===== src/rtl/rotate_seq_ctrl.sv =====
// rotate_seq_ctrl: command-driven WIDTH-bit rotator sequencer (i_start/i_pattern/i_dir/i_steps/i_div/i_abort in; o_ready/o_busy/o_done/o_dout out)
module rotate_seq_ctrl #(
  parameter int WIDTH = 4,
  parameter int CNT_W = 8,
  parameter int DIV_W = 16
) (
  input  logic             i_clk,
  input  logic             i_rst,
  input  logic             i_start,
  input  logic [WIDTH-1:0] i_pattern,
  input  logic             i_dir,
  input  logic [CNT_W-1:0] i_steps,
  input  logic [DIV_W-1:0] i_div,
  input  logic             i_abort,
  output logic             o_ready,
  output logic             o_busy,
  output logic             o_done,
  output logic [WIDTH-1:0] o_dout
);
  localparam logic [1:0] IDLE = 2'd0;
  localparam logic [1:0] RUN  = 2'd1;
  localparam logic [1:0] DONE = 2'd2;
  logic [1:0]       state;
  logic             dir_q;
  logic [CNT_W-1:0] steps_q, step_cnt, step_nxt;
  logic [DIV_W-1:0] div_q, div_cnt;
  logic [WIDTH-1:0] rot;
  assign step_nxt = step_cnt + 1'b1;
  assign rot = dir_q ? {o_dout[0], o_dout[WIDTH-1:1]} : {o_dout[WIDTH-2:0], o_dout[WIDTH-1]};
  assign o_ready = state == IDLE;
  assign o_busy = state != IDLE;
  assign o_done = state == DONE;
  always_ff @(posedge i_clk) begin
    if (i_rst) begin
      state <= IDLE;
      o_dout <= '0;
      dir_q <= 1'b0;
      steps_q <= '0;
      div_q <= '0;
      step_cnt <= '0;
      div_cnt <= '0;
    end else if (state == IDLE) begin
      if (i_start) begin
        dir_q <= i_dir;
        steps_q <= i_steps;
        div_q <= i_div;
        o_dout <= i_pattern;
        step_cnt <= '0;
        div_cnt <= '0;
        state <= (i_steps == '0) ? DONE : RUN;
      end
    end else if (state == RUN) begin
      if (i_abort) begin
        state <= IDLE;
      end else if (div_cnt == div_q) begin
        o_dout <= rot;
        div_cnt <= '0;
        step_cnt <= step_nxt;
        if (step_nxt == steps_q) state <= DONE;
      end else begin
        div_cnt <= div_cnt + 1'b1;
      end
    end else begin
      state <= IDLE;
    end
  end
endmodule

===== config.mk =====
export PLATFORM = asap7
export DESIGN_NAME = rotate_seq_ctrl
export DESIGN_NICKNAME = d
export VERILOG_FILES = /design/src/rtl/rotate_seq_ctrl.sv
export SDC_FILE = /design/constraint.sdc
export NUM_CORES = 1
export LEC_CHECK = 0
export BUFFER_PORTS_ARGS = -buffer_cell BUFx2_ASAP7_75t_R
export CORE_AREA = 3 3 12.1 12.3
export CORNER = TC
export CTS_CLUSTER_DIAMETER = 25
export DETAILED_ROUTE_END_ITERATION = 10
export DIE_AREA = 0 0 15.1 15.3
export PLACE_DENSITY = 0.73
export SYNTH_ARGS = -nofsm -noshare
export SYNTH_HDL_FRONTEND = slang
export SYNTH_SLANG_ARGS = --single-unit

===== constraint.sdc =====
# times in ps, capacitances in fF
create_clock -name i_clk -period 860 [get_ports i_clk]
set_clock_uncertainty 20 [all_clocks]
set_input_delay 129 -clock i_clk [delete_from_list [all_inputs] [get_ports i_clk]]
set_output_delay 129 -clock i_clk [all_outputs]
set_load 2 [all_outputs]

# [After elaboration in Yosys (flattened, before gate mapping)]
# Cells that the tools add are included.
[word_totals] latchBits=0 word_cells=49 rom_bits=0 reg_bits=55 output_inout_bits=7 mem_count=0 ram_bits=0 input_bits=33
[classes] muxes=23 n_shift=0 eq_ne=8 n_bitwise=0 reduce_logical=9 div=0 n_mul=0 addsub=2 n_lt_le_gt_ge=0
[ops] op="two-way mux 16 bit" count=5
[ops] op="two-way mux 8 bit" count=5
[ops] op="two-way mux 4 bit" count=6
[ops] op="adder 16 x 1 -> 16 bit, second input constant" count=1
[ops] op="== test 16 bit" count=1
[ops] op="two-way mux 2 bit" count=7
[ops] op="adder 8 x 1 -> 8 bit, second input constant" count=1
[ops] op="== test 8 bit" count=1
[ops] op="zero test 8 bit" count=1
[ops] op="!= test 4 x 3 -> 1 bit, second input constant" count=2
[ops] op="AND reduction 3 bit" count=2
[ops] op="nonzero test 2 bit" count=3
[ops] op="AND reduction 4 bit" count=1
[ops] op="== test 2 x 1 -> 1 bit, second input constant" count=1
[ops] op="== test 2 bit, second input constant" count=1
[ops] op="zero test 2 bit" count=1
[ops] op="!= test 2 x 1 -> 1 bit, second input constant" count=1
[ops] op="!= test 2 bit, second input constant" count=1
[ops] op="AND reduction 2 bit" count=1

# [Longest topological paths before layout]
# Gate-level depths: netlist of run 1.
[logic_depth] ltp_word=7 mapped_depth=8 depth_no_buf=6

# [Least setup slack after synthesis of run 1]
# No wires, ideal clock.
[synth_path] kind="reg2reg" from="register div_cnt[0]" to="register div_cnt[12]" n_path_buf=1 path_stages_with_launch=8 setup_ps=20.2 period_less_slack_ps=358.9 path_slack_ps=501.1 t_arrival_ps=318.7 required_time_ps=819.8 cell_sequence="DFFHQNx1 BUFx3 OR4x1 OR5x1 OR3x1 OR3x1 XOR2x2 AND3x2"
[synth_via] elab_chain_cells=5 word_cells_on_any_way=6 cone_classes="1 x add/sub; 1 x eq/ne; 4 x mux"
[synth_rtl] element="from (decl)" line="26" source="logic [DIV_W-1:0] div_q, div_cnt;"
[synth_rtl] element="from (signal assigned)" line="61" source="div_cnt <= div_cnt + 1'b1;"
[synth_rtl] element="adder 16 x 1 -> 16 bit or == test 16 bit (tied branches)" line="61, 55"
[synth_rtl] element="two-way mux 16 bit *" line="55" source="end else if (div_cnt == div_q) begin"
[synth_rtl] element="two-way mux 16 bit *" line="53" source="if (i_abort) begin"
[synth_rtl] element="two-way mux 16 bit *" line="52" source="end else if (state == RUN) begin"
[synth_rtl] element="two-way mux 16 bit *" line="42" source="end else if (state == IDLE) begin"
# Every way passes the cells marked *; elsewhere a longest branch is shown, timed or not. The select of a mux whose other input is x is not followed.
# A chain may end at the register's enable or synchronous reset.

# [Worst setup path in the final report of run 1]
[layout_path] from="input i_start" to="register div_cnt[12]"
[layout_via] elab_chain_cells=2
[layout_rtl] element="from (decl)" line="9" source="input logic i_start,"
[layout_rtl] element="!= test 2 bit (no source line)"
[layout_rtl] element="AND reduction 3 bit (no source line)"
# Every way passes these cells.

==> flow_metrics.env, run 1 <==
export IMPL_power_leakage_nw=40.72
export IMPL_final_setup_tns_ps=0
export IMPL_n_fill_cell=438
export IMPL_switching_fraction_pct=26.84
export IMPL_numClockSinks=55
export IMPL_critical_path_arrival_ps=431
export IMPL_die_width_um=15.10
export IMPL_cell_chain_of_the_critical_path="BUFx2, NAND3x1, BUFx3, OA21x2, OR3x1, OR3x1, XOR2x2, AND3x2"
export IMPL_synthMostInstantiatedCell="DFFHQNx1_ASAP7_75t_R"
export IMPL_die_height_um=15.30
export IMPL_p_comb_share_pct=20.0
export IMPL_register_area_um2=16.04
export IMPL_drt_wirelength_per_cell_um=1.926
export IMPL_sequential_group_share_of_total_power_pct=52.1
export IMPL_tritoncts_num_buffers=5
export IMPL_layout_net_count=396
export IMPL_vias=2990
export IMPL_drtIter0Drc=103
export IMPL_cts_htree_levels=2
export IMPL_fp_row_count=33
export IMPL_multiInputGateArea_um2=25.27
export IMPL_setup_worst_path_start_class="primary input"
export IMPL_max_vdd_ir_drop_mv=0.9951
export IMPL_grt_total_usage_pct=4.259
export IMPL_totalPowerFinal_mw=0.1639
export IMPL_synth_top_area_cell="DFFHQNx1_ASAP7_75t_R"
export IMPL_route_detailed_vias_per_inst=6.953
export IMPL_cp_num_buf_inv=2
export IMPL_synthesis_instances=337
export IMPL_cts_root_buffer_cell="BUFx2_ASAP7_75t_R"
export IMPL_final_setup_viol_count=0
export IMPL_drt_pre_antenna_iters=3
export IMPL_timing_worst_slew_pin_value_ps=235.8
export IMPL_crit_slowest_cell="OA21x2_ASAP7_75t_R"
export IMPL_number_of_violations_of_the_max_capacitance_limit=0
export IMPL_synth_top_cells_by_count="DFFHQNx1_ASAP7_75t_R, NAND2x1_ASAP7_75t_R, INVx1_ASAP7_75t_R"
export IMPL_setup_reg_to_reg_worst_slack_ps=456
export IMPL_synth_avg_cell_area_um2=0.1314
export IMPL_finalWorstPathRequiredPeriod_ps=408.7
export IMPL_worst_endpoint_required_ps=882
export IMPL_tritoncts_clock_tree="done"
export IMPL_synth_seq_area_share_pct=36.22
export IMPL_power_density_mw_per_mm2=3385
export IMPL_largest_driver_fanout_on_the_critical_path=52
export IMPL_holdWs_ps=54.38
export IMPL_p_int_mw=0.1199
export IMPL_critical_path_max_stage_delay_ps=64
export IMPL_cts_hold_bufs=0
export IMPL_number_of_library_cell_types_mapped_by_synthesis=33
export IMPL_critical_path_most_common_cell="OR3x1_ASAP7_75t_R"
export IMPL_finalHoldViolations=0
export IMPL_unrepaired_setup_endpoints_after_global_routing="no"
export IMPL_route_antenna_remaining_nets=0
export IMPL_cts_resized=0
export IMPL_crit_path_end_kind="register"
export IMPL_power_share_clock_pct=27.9
export IMPL_fmaxAchievable_ghz=2.447
export IMPL_synthesis_area_um2=44.28
export IMPL_initial_core_util_pct=54.78
export IMPL_worst_hold_path_type="reg -> reg"
export IMPL_clkTransAtPathRegs_ps=49
export IMPL_slew_limit_headroom_pct=26.30
export IMPL_finish_utilization_pct=59.90
export IMPL_drc=0
export IMPL_syn2layout_area_growth_pct=9.353
export IMPL_floorplan_die_area_um2=231.0
export IMPL_fin_crit_sh_pct=47.53
export IMPL_finalMaxSlewViolations=0
export IMPL_worstSkewPairLatency_ps=60
export IMPL_cts_buffer_depth=2
export IMPL_routability_congestion_estimate=0.5357
export IMPL_criticalPathCategory="in -> reg"
export IMPL_synth_async_reset_ratio_pct=0
export IMPL_synth_top_cell_area_share_pct=36.22
export IMPL_grt_pass1_wl_mm=1.297
export IMPL_sw_pwr_mw=0.04399
export IMPL_coreArea_um2=80.83
export IMPL_synthesis_nets=370
export IMPL_hpwl_um=627.6
export IMPL_critical_path_top_delay_family="simple AND/OR/NAND/NOR gates"
export IMPL_synth_top_cells_by_area="DFFHQNx1_ASAP7_75t_R, XOR2x2_ASAP7_75t_R, NAND2x1_ASAP7_75t_R"
export IMPL_postRouteWirelength_um=828
export IMPL_antenna_cells_inserted=0
export IMPL_postCtsSetupRepairBufs=0
export IMPL_number_of_global_route_vias_before_repair=2656
export IMPL_drive_above_1_share_pct=37.64
export IMPL_io_pins=40
export IMPL_maximum_number_of_pins_on_one_net_before_global_route_repair=53
export IMPL_synth_ff_type="DFFHQNx1_ASAP7_75t_R"
export IMPL_globalRouteOverflowTotal=0
export IMPL_status="finished clean"
export IMPL_port_buffers=39
export IMPL_yosys_register_bits=55
export IMPL_synth_yosys_warnings=1
layer usage:
layer  GRT usage, %  vias to the layer above  wire [um]
M2            10.44                     1627        373
M3            6.929                      135        332
M5           0.9775                        0         17
M6                0                        0          0
M7                0                        -          0
M4            2.544                       12        105
M1                -                     1216          -
registers in the layout, summed over array words and instances, names as in the netlist:
register and cells:
div_cnt 16, dir_q 1, steps_q 8, div_q 16, state 2, step_cnt 8
o_dout 4
worst paths after layout:
kind,endpoint,cells past startpoint,from
worst min-delay path,div_cnt[13],2,div_cnt[13]
worst max-delay path,div_cnt[12],8,i_start
worst max register to register,step_cnt[2],6,div_cnt[1]
worst min register to register,div_cnt[13],2,div_cnt[13]
metrics by stage:
step | cells | area, um2 | worst slack, ps
final | 430 | 48.42 | 451.3
after global placement | 422 | 47.39 | 391.3
after detailed placement | 422 | 47.39 | 387.2
after CTS | 430 | 48.42 | 452.7
after global routing | 430 | 48.42 | 445.8
after floorplan | 337 | 44.28 | 501.1
layout make-up:
cell class,instances,area share (%)
Tap cell,66,3.975
Sequential cell,55,33.12
Clock buffer,8,2.138
Inverter,28,2.529
Multi-Input combinational cell,233,52.18
Timing Repair Buffer,40,6.052
cell usage in the layout (no fill, tap or decap), types with 6 or more instances in the layout:
cell type | Yosys | routed
AO21x1_ASAP7_75t_R | 20 | 20
OR2x2_ASAP7_75t_R | 8 | 8
BUFx2_ASAP7_75t_R | 14 | 44
XOR2x2_ASAP7_75t_R | 25 | 25
DFFHQNx1_ASAP7_75t_R | 55 | 55
NAND3x1_ASAP7_75t_R | 6 | 6
NOR2x1_ASAP7_75t_R | 16 | 16
AND2x2_ASAP7_75t_R | 6 | 6
AND3x1_ASAP7_75t_R | 10 | 10
OR4x1_ASAP7_75t_R | 9 | 9
OR3x1_ASAP7_75t_R | 20 | 20
NAND2x1_ASAP7_75t_R | 39 | 39
OA21x2_ASAP7_75t_R | 9 | 9
OA211x2_ASAP7_75t_R | 26 | 26
XNOR2x2_ASAP7_75t_R | 7 | 7
INVx1_ASAP7_75t_R | 28 | 28
tightest hold or removal path, stage by stage (launching register included):
cell,delay (ps)
DFFHQNx1_ASAP7_75t_R,70
NAND2x1_ASAP7_75t_R,12
AND3x1_ASAP7_75t_R,15
cell families after synthesis:
family	after synthesis	share of synthesized area (%)
simple gates	133	28.81
compound gates	67	16.27
flops	55	36.22
buf+inv	49	6.717
xor+xnor	33	11.99
power by group through the flow:
| stage | registers [mW] | logic [mW] | clock network, mW |
|---|---|---|---|
| 6_report | 0.0853 | 0.0328 | 0.0458 |
| 5_1_grt | 0.0857 | 0.0345 | 0.0482 |
| 4_1_cts | 0.0854 | 0.0329 | 0.0465 |
| 3_5_place_dp | 0.0888 | 0.0328 | 0 |
| 3_3_place_gp | 0.0888 | 0.0324 | 0 |
| 2_1_floorplan | 0.0877 | 0.0285 | 0 |
No activity file was read; power rests on OpenSTA's default activity.
==> inputs of run 2 (changes only) <==
==> constraint.sdc (replaced) <==
# times in ps, capacitances in fF
create_clock -name i_clk -period 380 [get_ports i_clk]
set_clock_uncertainty 20 [all_clocks]
set_input_delay 57 -clock i_clk [delete_from_list [all_inputs] [get_ports i_clk]]
set_output_delay 57 -clock i_clk [all_outputs]
set_load 2 [all_outputs]
==> run 2 against run 1 <==
Wire length increased by 4.1%. Critical path depth shrank 1. Worst setup slack worse by 440 ps. Utilization increased by 3.6 points. Critical endpoint is now state[0]. Combinational power up 150%.
==> flow_metrics.env, run 2 (synthesis results as in run 1) <==
export IMPL_grt_total_usage_pct=4.449
export IMPL_route_antenna_remaining_nets=0
export IMPL_number_of_global_route_vias_before_repair=2863
export IMPL_hpwl_um=639.7
export IMPL_io_pins=40
export IMPL_cts_hold_bufs=26
export IMPL_holdWs_ps=7.914
export IMPL_worst_r2r_endpoint="state[0]"
export IMPL_fin_area_um2=51.34
export IMPL_setup_worst_path_start_class="register"
export IMPL_mostFrequentLayoutCell="BUFx2_ASAP7_75t_R"
export IMPL_timing_worst_slew_pin_value_ps=164.2
export IMPL_number_of_violations_of_the_max_capacitance_limit=0
export IMPL_vias=3110
export IMPL_finalHoldViolations=0
export IMPL_clkTransAtPathRegs_ps=49
export IMPL_r2r_cells=7
export IMPL_unrepaired_setup_endpoints_after_global_routing="no"
export IMPL_cts_root_buffer_cell="BUFx2_ASAP7_75t_R"
export IMPL_drive_above_1_share_pct=43.81
export IMPL_cts_htree_levels=2
export IMPL_most_common_layout_cells="BUFx2_ASAP7_75t_R, DFFHQNx1_ASAP7_75t_R, NAND2x1_ASAP7_75t_R"
export IMPL_cell_chain_of_the_critical_path="XOR2x2, OR4x1, OR5x1, OR2x2, BUFx3, OR4x1, AO32x2"
export IMPL_critical_path_most_common_cell="OR4x1_ASAP7_75t_R"
export IMPL_tritoncts_num_buffers=5
export IMPL_m2_usage_pct=10.51
export IMPL_routability_congestion_estimate=0.5407
export IMPL_totalPowerFinal_mw=0.3507
export IMPL_layout_net_count=436
export IMPL_power_leakage_nw=44.21
export IMPL_max_vdd_ir_drop_mv=2.154
export IMPL_status="finished clean"
export IMPL_antenna_cells_inserted=0
export IMPL_criticalPathCategory="reg -> reg"
export IMPL_fp_row_count=33
export IMPL_drtIter0Drc=76
export IMPL_finalWorstPathRequiredPeriod_ps=364.4
export IMPL_drt_pre_antenna_iters=2
export IMPL_groute_layer_m4_usage_pct=2.611
export IMPL_place_detailed_instances=436
export IMPL_drt_wirelength_per_cell_um=1.834
export IMPL_power_density_mw_per_mm2=6831
export IMPL_postCtsSetupRepairBufs=0
export IMPL_cp_num_buf_inv=1
export IMPL_port_buffers=39
export IMPL_maximum_number_of_pins_on_one_net_before_global_route_repair=52
export IMPL_syn2layout_area_growth_pct=15.94
export IMPL_fin_crit_sh_pct=95.89
export IMPL_hold_path_startpoint="i_start"
export IMPL_floorplan_die_area_um2=231.0
export IMPL_setup_reg_to_reg_worst_slack_ps=16
export IMPL_globalRouteOverflowTotal=0
export IMPL_die_height_um=15.30
export IMPL_layout_top_registers="div_cnt: 16 flops, div_q: 16 flops"
export IMPL_globalRoute_busiestLayer="M2"
export IMPL_worstSkewPairLatency_ps=62
export IMPL_crit_path_end_kind="register"
export IMPL_finalMaxSlewViolations=0
export IMPL_final_cell_count_no_fill=470
export IMPL_final_setup_tns_ps=0
export IMPL_tritoncts_clock_tree="done"
export IMPL_numClockSinks=55
export IMPL_slew_limit_headroom_pct=48.69
export IMPL_critical_path_arrival_ps=406
export IMPL_critical_path_top_delay_family="simple AND/OR/NAND/NOR gates"
export IMPL_postRouteWirelength_um=862
export IMPL_worst_hold_path_type="in -> reg"
export IMPL_fmaxAchievable_ghz=2.744
export IMPL_min_to="state[1]"
export IMPL_crit_reg2reg_launch="div_cnt[1]"
export IMPL_largest_driver_fanout_on_the_critical_path=11
export IMPL_cts_resized=0
export IMPL_route_detailed_vias_per_inst=6.617
export IMPL_grt_pass1_wl_mm=1.350
export IMPL_die_width_um=15.10
export IMPL_cts_buffer_depth=2
export IMPL_gr_usage_m3_pct=7.595
export IMPL_worst_endpoint_required_ps=422
export IMPL_drc=0
export IMPL_initial_core_util_pct=54.78
export IMPL_instance_area_at_placement_um2=48.61
export IMPL_crit_slowest_cell="DFFHQNx1_ASAP7_75t_R"
export IMPL_final_setup_viol_count=0
export IMPL_coreArea_um2=80.83
export IMPL_holdPathStages=4
export IMPL_critical_path_max_stage_delay_ps=81
-- run 2: cell types whose count changed in the layout (fill, tap and decap cells not counted), sizes merged --
cell,previous run,this run
BUF,48,86
CKINVDC,0,1
INV,28,29
-- run 2: report_power, final --
| group | total, mW | switching (mW) | internal [mW] | leakage [nW] |
|---|---|---|---|---|
| clock network | 0.0766 | 0.0572 | 0.0194 | 0.628 |
| registers | 0.193 | 0.0109 | 0.182 | 12.3 |
| logic | 0.0808 | 0.0356 | 0.0451 | 31.3 |
-- run 2: how the worst max path moves through the flow --
stage,from,slack (ps),end,depth (start not counted)
finish,div_cnt[1],16,state[0],7
global route,div_cnt[1],7,state[0],7
CTS,div_cnt[1],15,state[0],7
detailed placement,div_cnt[1],22,state[0],7
global placement,div_cnt[1],25,state[0],7
floorplan,div_cnt[0],21,div_cnt[12],7
-- run 2: area by class of cell --
| class | instances | area [um2] |
|---|---|---|
| clock buffer | 6 | 0.4374 |
| clock inverter | 2 | 0.3937 |
| fill | 452 | 29.50 |
| inverter | 28 | 1.225 |
| multi-input combinational | 233 | 25.27 |
| sequential | 55 | 16.04 |
| tap | 66 | 1.925 |
| timing repair buffer | 80 | 6.051 |
-- run 2: stage by stage --
| step | util (%) | setup slack, ps |
|---|---|---|
| floorplan | - | 21.15 |
| global placement | 60.14 | 25.33 |
| detailed placement | 60.14 | 21.79 |
| CTS | 63.51 | 14.94 |
| global route | 63.51 | 6.970 |
| finish | 63.51 | 15.62 |
-- run 2: routing by layer --
layer	vias up	routed length (um)
M1	1296	-
M2	1684	396
M3	117	356
M4	13	92
M5	0	17
M6	0	0
M7	-	0
-- run 2: worst register-to-register path, stage delays in order (launching register included) --
cell                  delay (ps)
DFFHQNx1_ASAP7_75t_R          81
XOR2x2_ASAP7_75t_R            36
OR4x1_ASAP7_75t_R             35
OR5x1_ASAP7_75t_R             51
OR2x2_ASAP7_75t_R             32
BUFx3_ASAP7_75t_R             29
OR4x1_ASAP7_75t_R             43
AO32x2_ASAP7_75t_R            39
==> inputs of run 3 (changes only) <==
--- a/config.mk
+++ b/config.mk
@@ -5,12 +5,13 @@
 export SDC_FILE = /design/constraint.sdc
 export NUM_CORES = 1
 export LEC_CHECK = 0
+export ABC_CLOCK_PERIOD_IN_PS = 380
 export BUFFER_PORTS_ARGS = -buffer_cell BUFx2_ASAP7_75t_R
-export CORE_AREA = 3 3 12.1 12.3
+export CORE_AREA = 2 2 11.1 11.3
 export CORNER = TC
 export CTS_CLUSTER_DIAMETER = 25
 export DETAILED_ROUTE_END_ITERATION = 10
-export DIE_AREA = 0 0 15.1 15.3
+export DIE_AREA = 0 0 13.1 13.3
 export PLACE_DENSITY = 0.73
 export SYNTH_ARGS = -nofsm -noshare
 export SYNTH_HDL_FRONTEND = slang
==> run 3 against run 2 <==
Global-route usage up 1.1 points. Register-to-register slack better by 11 ps. Count of clock-buffer cells in the layout up 1. Combinational power up 2%. Wire length down 7.5%. Sequential share of layout area about the same. First-iteration DRC count down 25%. Worst hold slack better by 0.43 ps. Worst setup slack better by 11 ps. Critical path type unchanged. Critical endpoint is now div_cnt[12].
==> flow_metrics.env, run 3 (synthesis results as in run 1) <==
export IMPL_status="finished clean"
export IMPL_holdPathStages=4
export IMPL_finalMaxSlewViolations=0
export IMPL_tritoncts_num_buffers=5
export IMPL_postRouteWirelength_um=797
export IMPL_route_antenna_remaining_nets=0
export IMPL_mostFrequentLayoutCell="BUFx2_ASAP7_75t_R"
export IMPL_cts_root_buffer_cell="BUFx2_ASAP7_75t_R"
export IMPL_m4WireLength_um=73
export IMPL_grt_total_usage_pct=5.502
export IMPL_p_comb_share_pct=22.4
export IMPL_crit_path_end_kind="register"
export IMPL_fp_row_count=33
export IMPL_switching_fraction_pct=27.95
export IMPL_floorplan_die_area_um2=174.2
export IMPL_hpwl_um=593.4
export IMPL_dp_slack_ps=33.09
export IMPL_drc=0
export IMPL_critical_path_top_delay_family="simple AND/OR/NAND/NOR gates"
export IMPL_r2r_cells=6
export IMPL_globalRouteOverflowTotal=0
export IMPL_critical_path_most_common_cell="OR3x1_ASAP7_75t_R"
export IMPL_criticalPathCategory="reg -> reg"
export IMPL_totalPowerFinal_mw=0.3696
export IMPL_die_width_um=13.10
export IMPL_cts_hold_bufs=6
export IMPL_n_fill_cell=448
export IMPL_crit_reg2reg_launch="div_cnt[2]"
export IMPL_power_density_mw_per_mm2=7195
export IMPL_io_pins=40
export IMPL_crit_slowest_cell="DFFHQNx1_ASAP7_75t_R"
export IMPL_unrepaired_setup_endpoints_after_global_routing="no"
export IMPL_critical_path_max_stage_delay_ps=72
export IMPL_maximum_number_of_pins_on_one_net_before_global_route_repair=52
export IMPL_setup_reg_to_reg_worst_slack_ps=27
export IMPL_largest_driver_fanout_on_the_critical_path=6
export IMPL_wl_m2_um=360
export IMPL_holdWs_ps=8.345
export IMPL_drt_wirelength_per_cell_um=1.699
export IMPL_grt_pass1_wl_mm=1.293
export IMPL_number_of_global_route_vias_before_repair=2802
export IMPL_final_cell_count_no_fill=469
export IMPL_multiInputGateArea_um2=25.27
export IMPL_dr_wl_m3_um=342
export IMPL_fin_area_um2=51.37
export IMPL_drtIter0Drc=57
export IMPL_power_leakage_nw=44.55
export IMPL_timing_final_ws_setup_ps=26.59
export IMPL_syn2layout_area_growth_pct=16.00
export IMPL_routability_congestion_estimate=0.5615
export IMPL_finalWorstPathRequiredPeriod_ps=353.4
export IMPL_cp_endpoint="div_cnt[12]"
export IMPL_initial_core_util_pct=55.11
export IMPL_cp_num_buf_inv=0
export IMPL_slew_limit_headroom_pct=49.81
export IMPL_die_height_um=13.30
export IMPL_fmaxAchievable_ghz=2.830
export IMPL_fin_crit_sh_pct=93.00
export IMPL_startpoint="div_cnt[2]"
export IMPL_vias=3171
export IMPL_cts_buffer_depth=2
export IMPL_cts_resized=0
export IMPL_timing_worst_slew_pin_value_ps=160.6
export IMPL_coreArea_um2=80.35
export IMPL_place_detailed_instances=435
export IMPL_finish_utilization_pct=63.93
export IMPL_register_area_um2=16.04
export IMPL_instance_area_at_placement_um2=48.58
export IMPL_power_share_clock_pct=25.4
export IMPL_worst_endpoint_required_ps=408
export IMPL_finalHoldViolations=0
export IMPL_port_buffers=39
export IMPL_postCtsSetupRepairBufs=0
export IMPL_critical_path_arrival_ps=382
export IMPL_worst_hold_path_type="in -> reg"
export IMPL_top_signal_layer_used="M5"
export IMPL_tritoncts_clock_tree="done"
export IMPL_final_setup_tns_ps=0
export IMPL_sequential_group_share_of_total_power_pct=52.2
export IMPL_route_detailed_vias_per_inst=6.761
export IMPL_clkTransAtPathRegs_ps=52
export IMPL_final_setup_viol_count=0
export IMPL_worst_r2r_endpoint="div_cnt[12]"
export IMPL_p_int_mw=0.2663
export IMPL_number_of_violations_of_the_max_capacitance_limit=0
export IMPL_setup_worst_path_start_class="register"
export IMPL_layout_net_count=435
export IMPL_drt_pre_antenna_iters=4
export IMPL_numClockSinks=55
export IMPL_drive_above_1_share_pct=43.67
export IMPL_cp_num_cells=6
export IMPL_sw_pwr_mw=0.1033
export IMPL_most_common_layout_cells="BUFx2_ASAP7_75t_R, DFFHQNx1_ASAP7_75t_R, NAND2x1_ASAP7_75t_R"
export IMPL_worstSkewPairLatency_ps=60
export IMPL_cell_chain_of_the_critical_path="OR4x1, OR5x1, OR3x1, OR3x1, XOR2x2, AND3x2"
export IMPL_max_vdd_ir_drop_mv=3.006
export IMPL_layout_top_registers="div_cnt: 16 flops, div_q: 16 flops"
export IMPL_antenna_cells_inserted=0
export IMPL_cts_htree_levels=2
-- run 3: cell types whose count changed in the layout (fill, tap and decap cells not counted), sizes merged --
| cell | before | now |
|---|---|---|
| CKINVDC | 1 | 0 |
-- run 3: power by group through the flow --
stage               Clock, mW  Sequential [mW]  Combinational [mW]
global route           0.0991            0.194              0.0868
detailed placement          0            0.201              0.0782
CTS                    0.0949            0.193              0.0795
floorplan                   0            0.198              0.0645
finish                 0.0940            0.193              0.0828
global placement            0            0.201              0.0776
-- run 3: final cells by class --
class                      count  share of cell area, %
tap                           66                  3.747
clock buffer                   7                  1.504
timing repair buffer          79                  11.72
clock inverter                 1                 0.2271
sequential                    55                  31.22
inverter                      28                  2.384
multi-input combinational    233                  49.19
-- run 3: worst min-delay path, delay by kind of cell --
kind            cells  cell delay, ps
simple gates        2              27
buf+inv             1              18
compound gates      1               8
-- run 3: how the worst min path moves through the flow --
stage / endpoint / slack, ps / startpoint
global route: state[1] / 9 / i_start
CTS: steps_q[3] / 0.05 / i_steps[3]
finish: state[1] / 8 / i_start
floorplan: div_cnt[13] / 51 / div_cnt[13]
global placement: div_cnt[13] / 54 / div_cnt[13]
detailed placement: div_cnt[13] / 56 / div_cnt[13]
-- run 3: routing by layer --
metal  global-route usage, %  vias to the layer above
M1                         -                     1294
M2                     14.07                     1686
M3                     9.609                      168
M4                     1.765                       23
M5                     1.566                        0
M6                         0                        0
M7                         0                        -
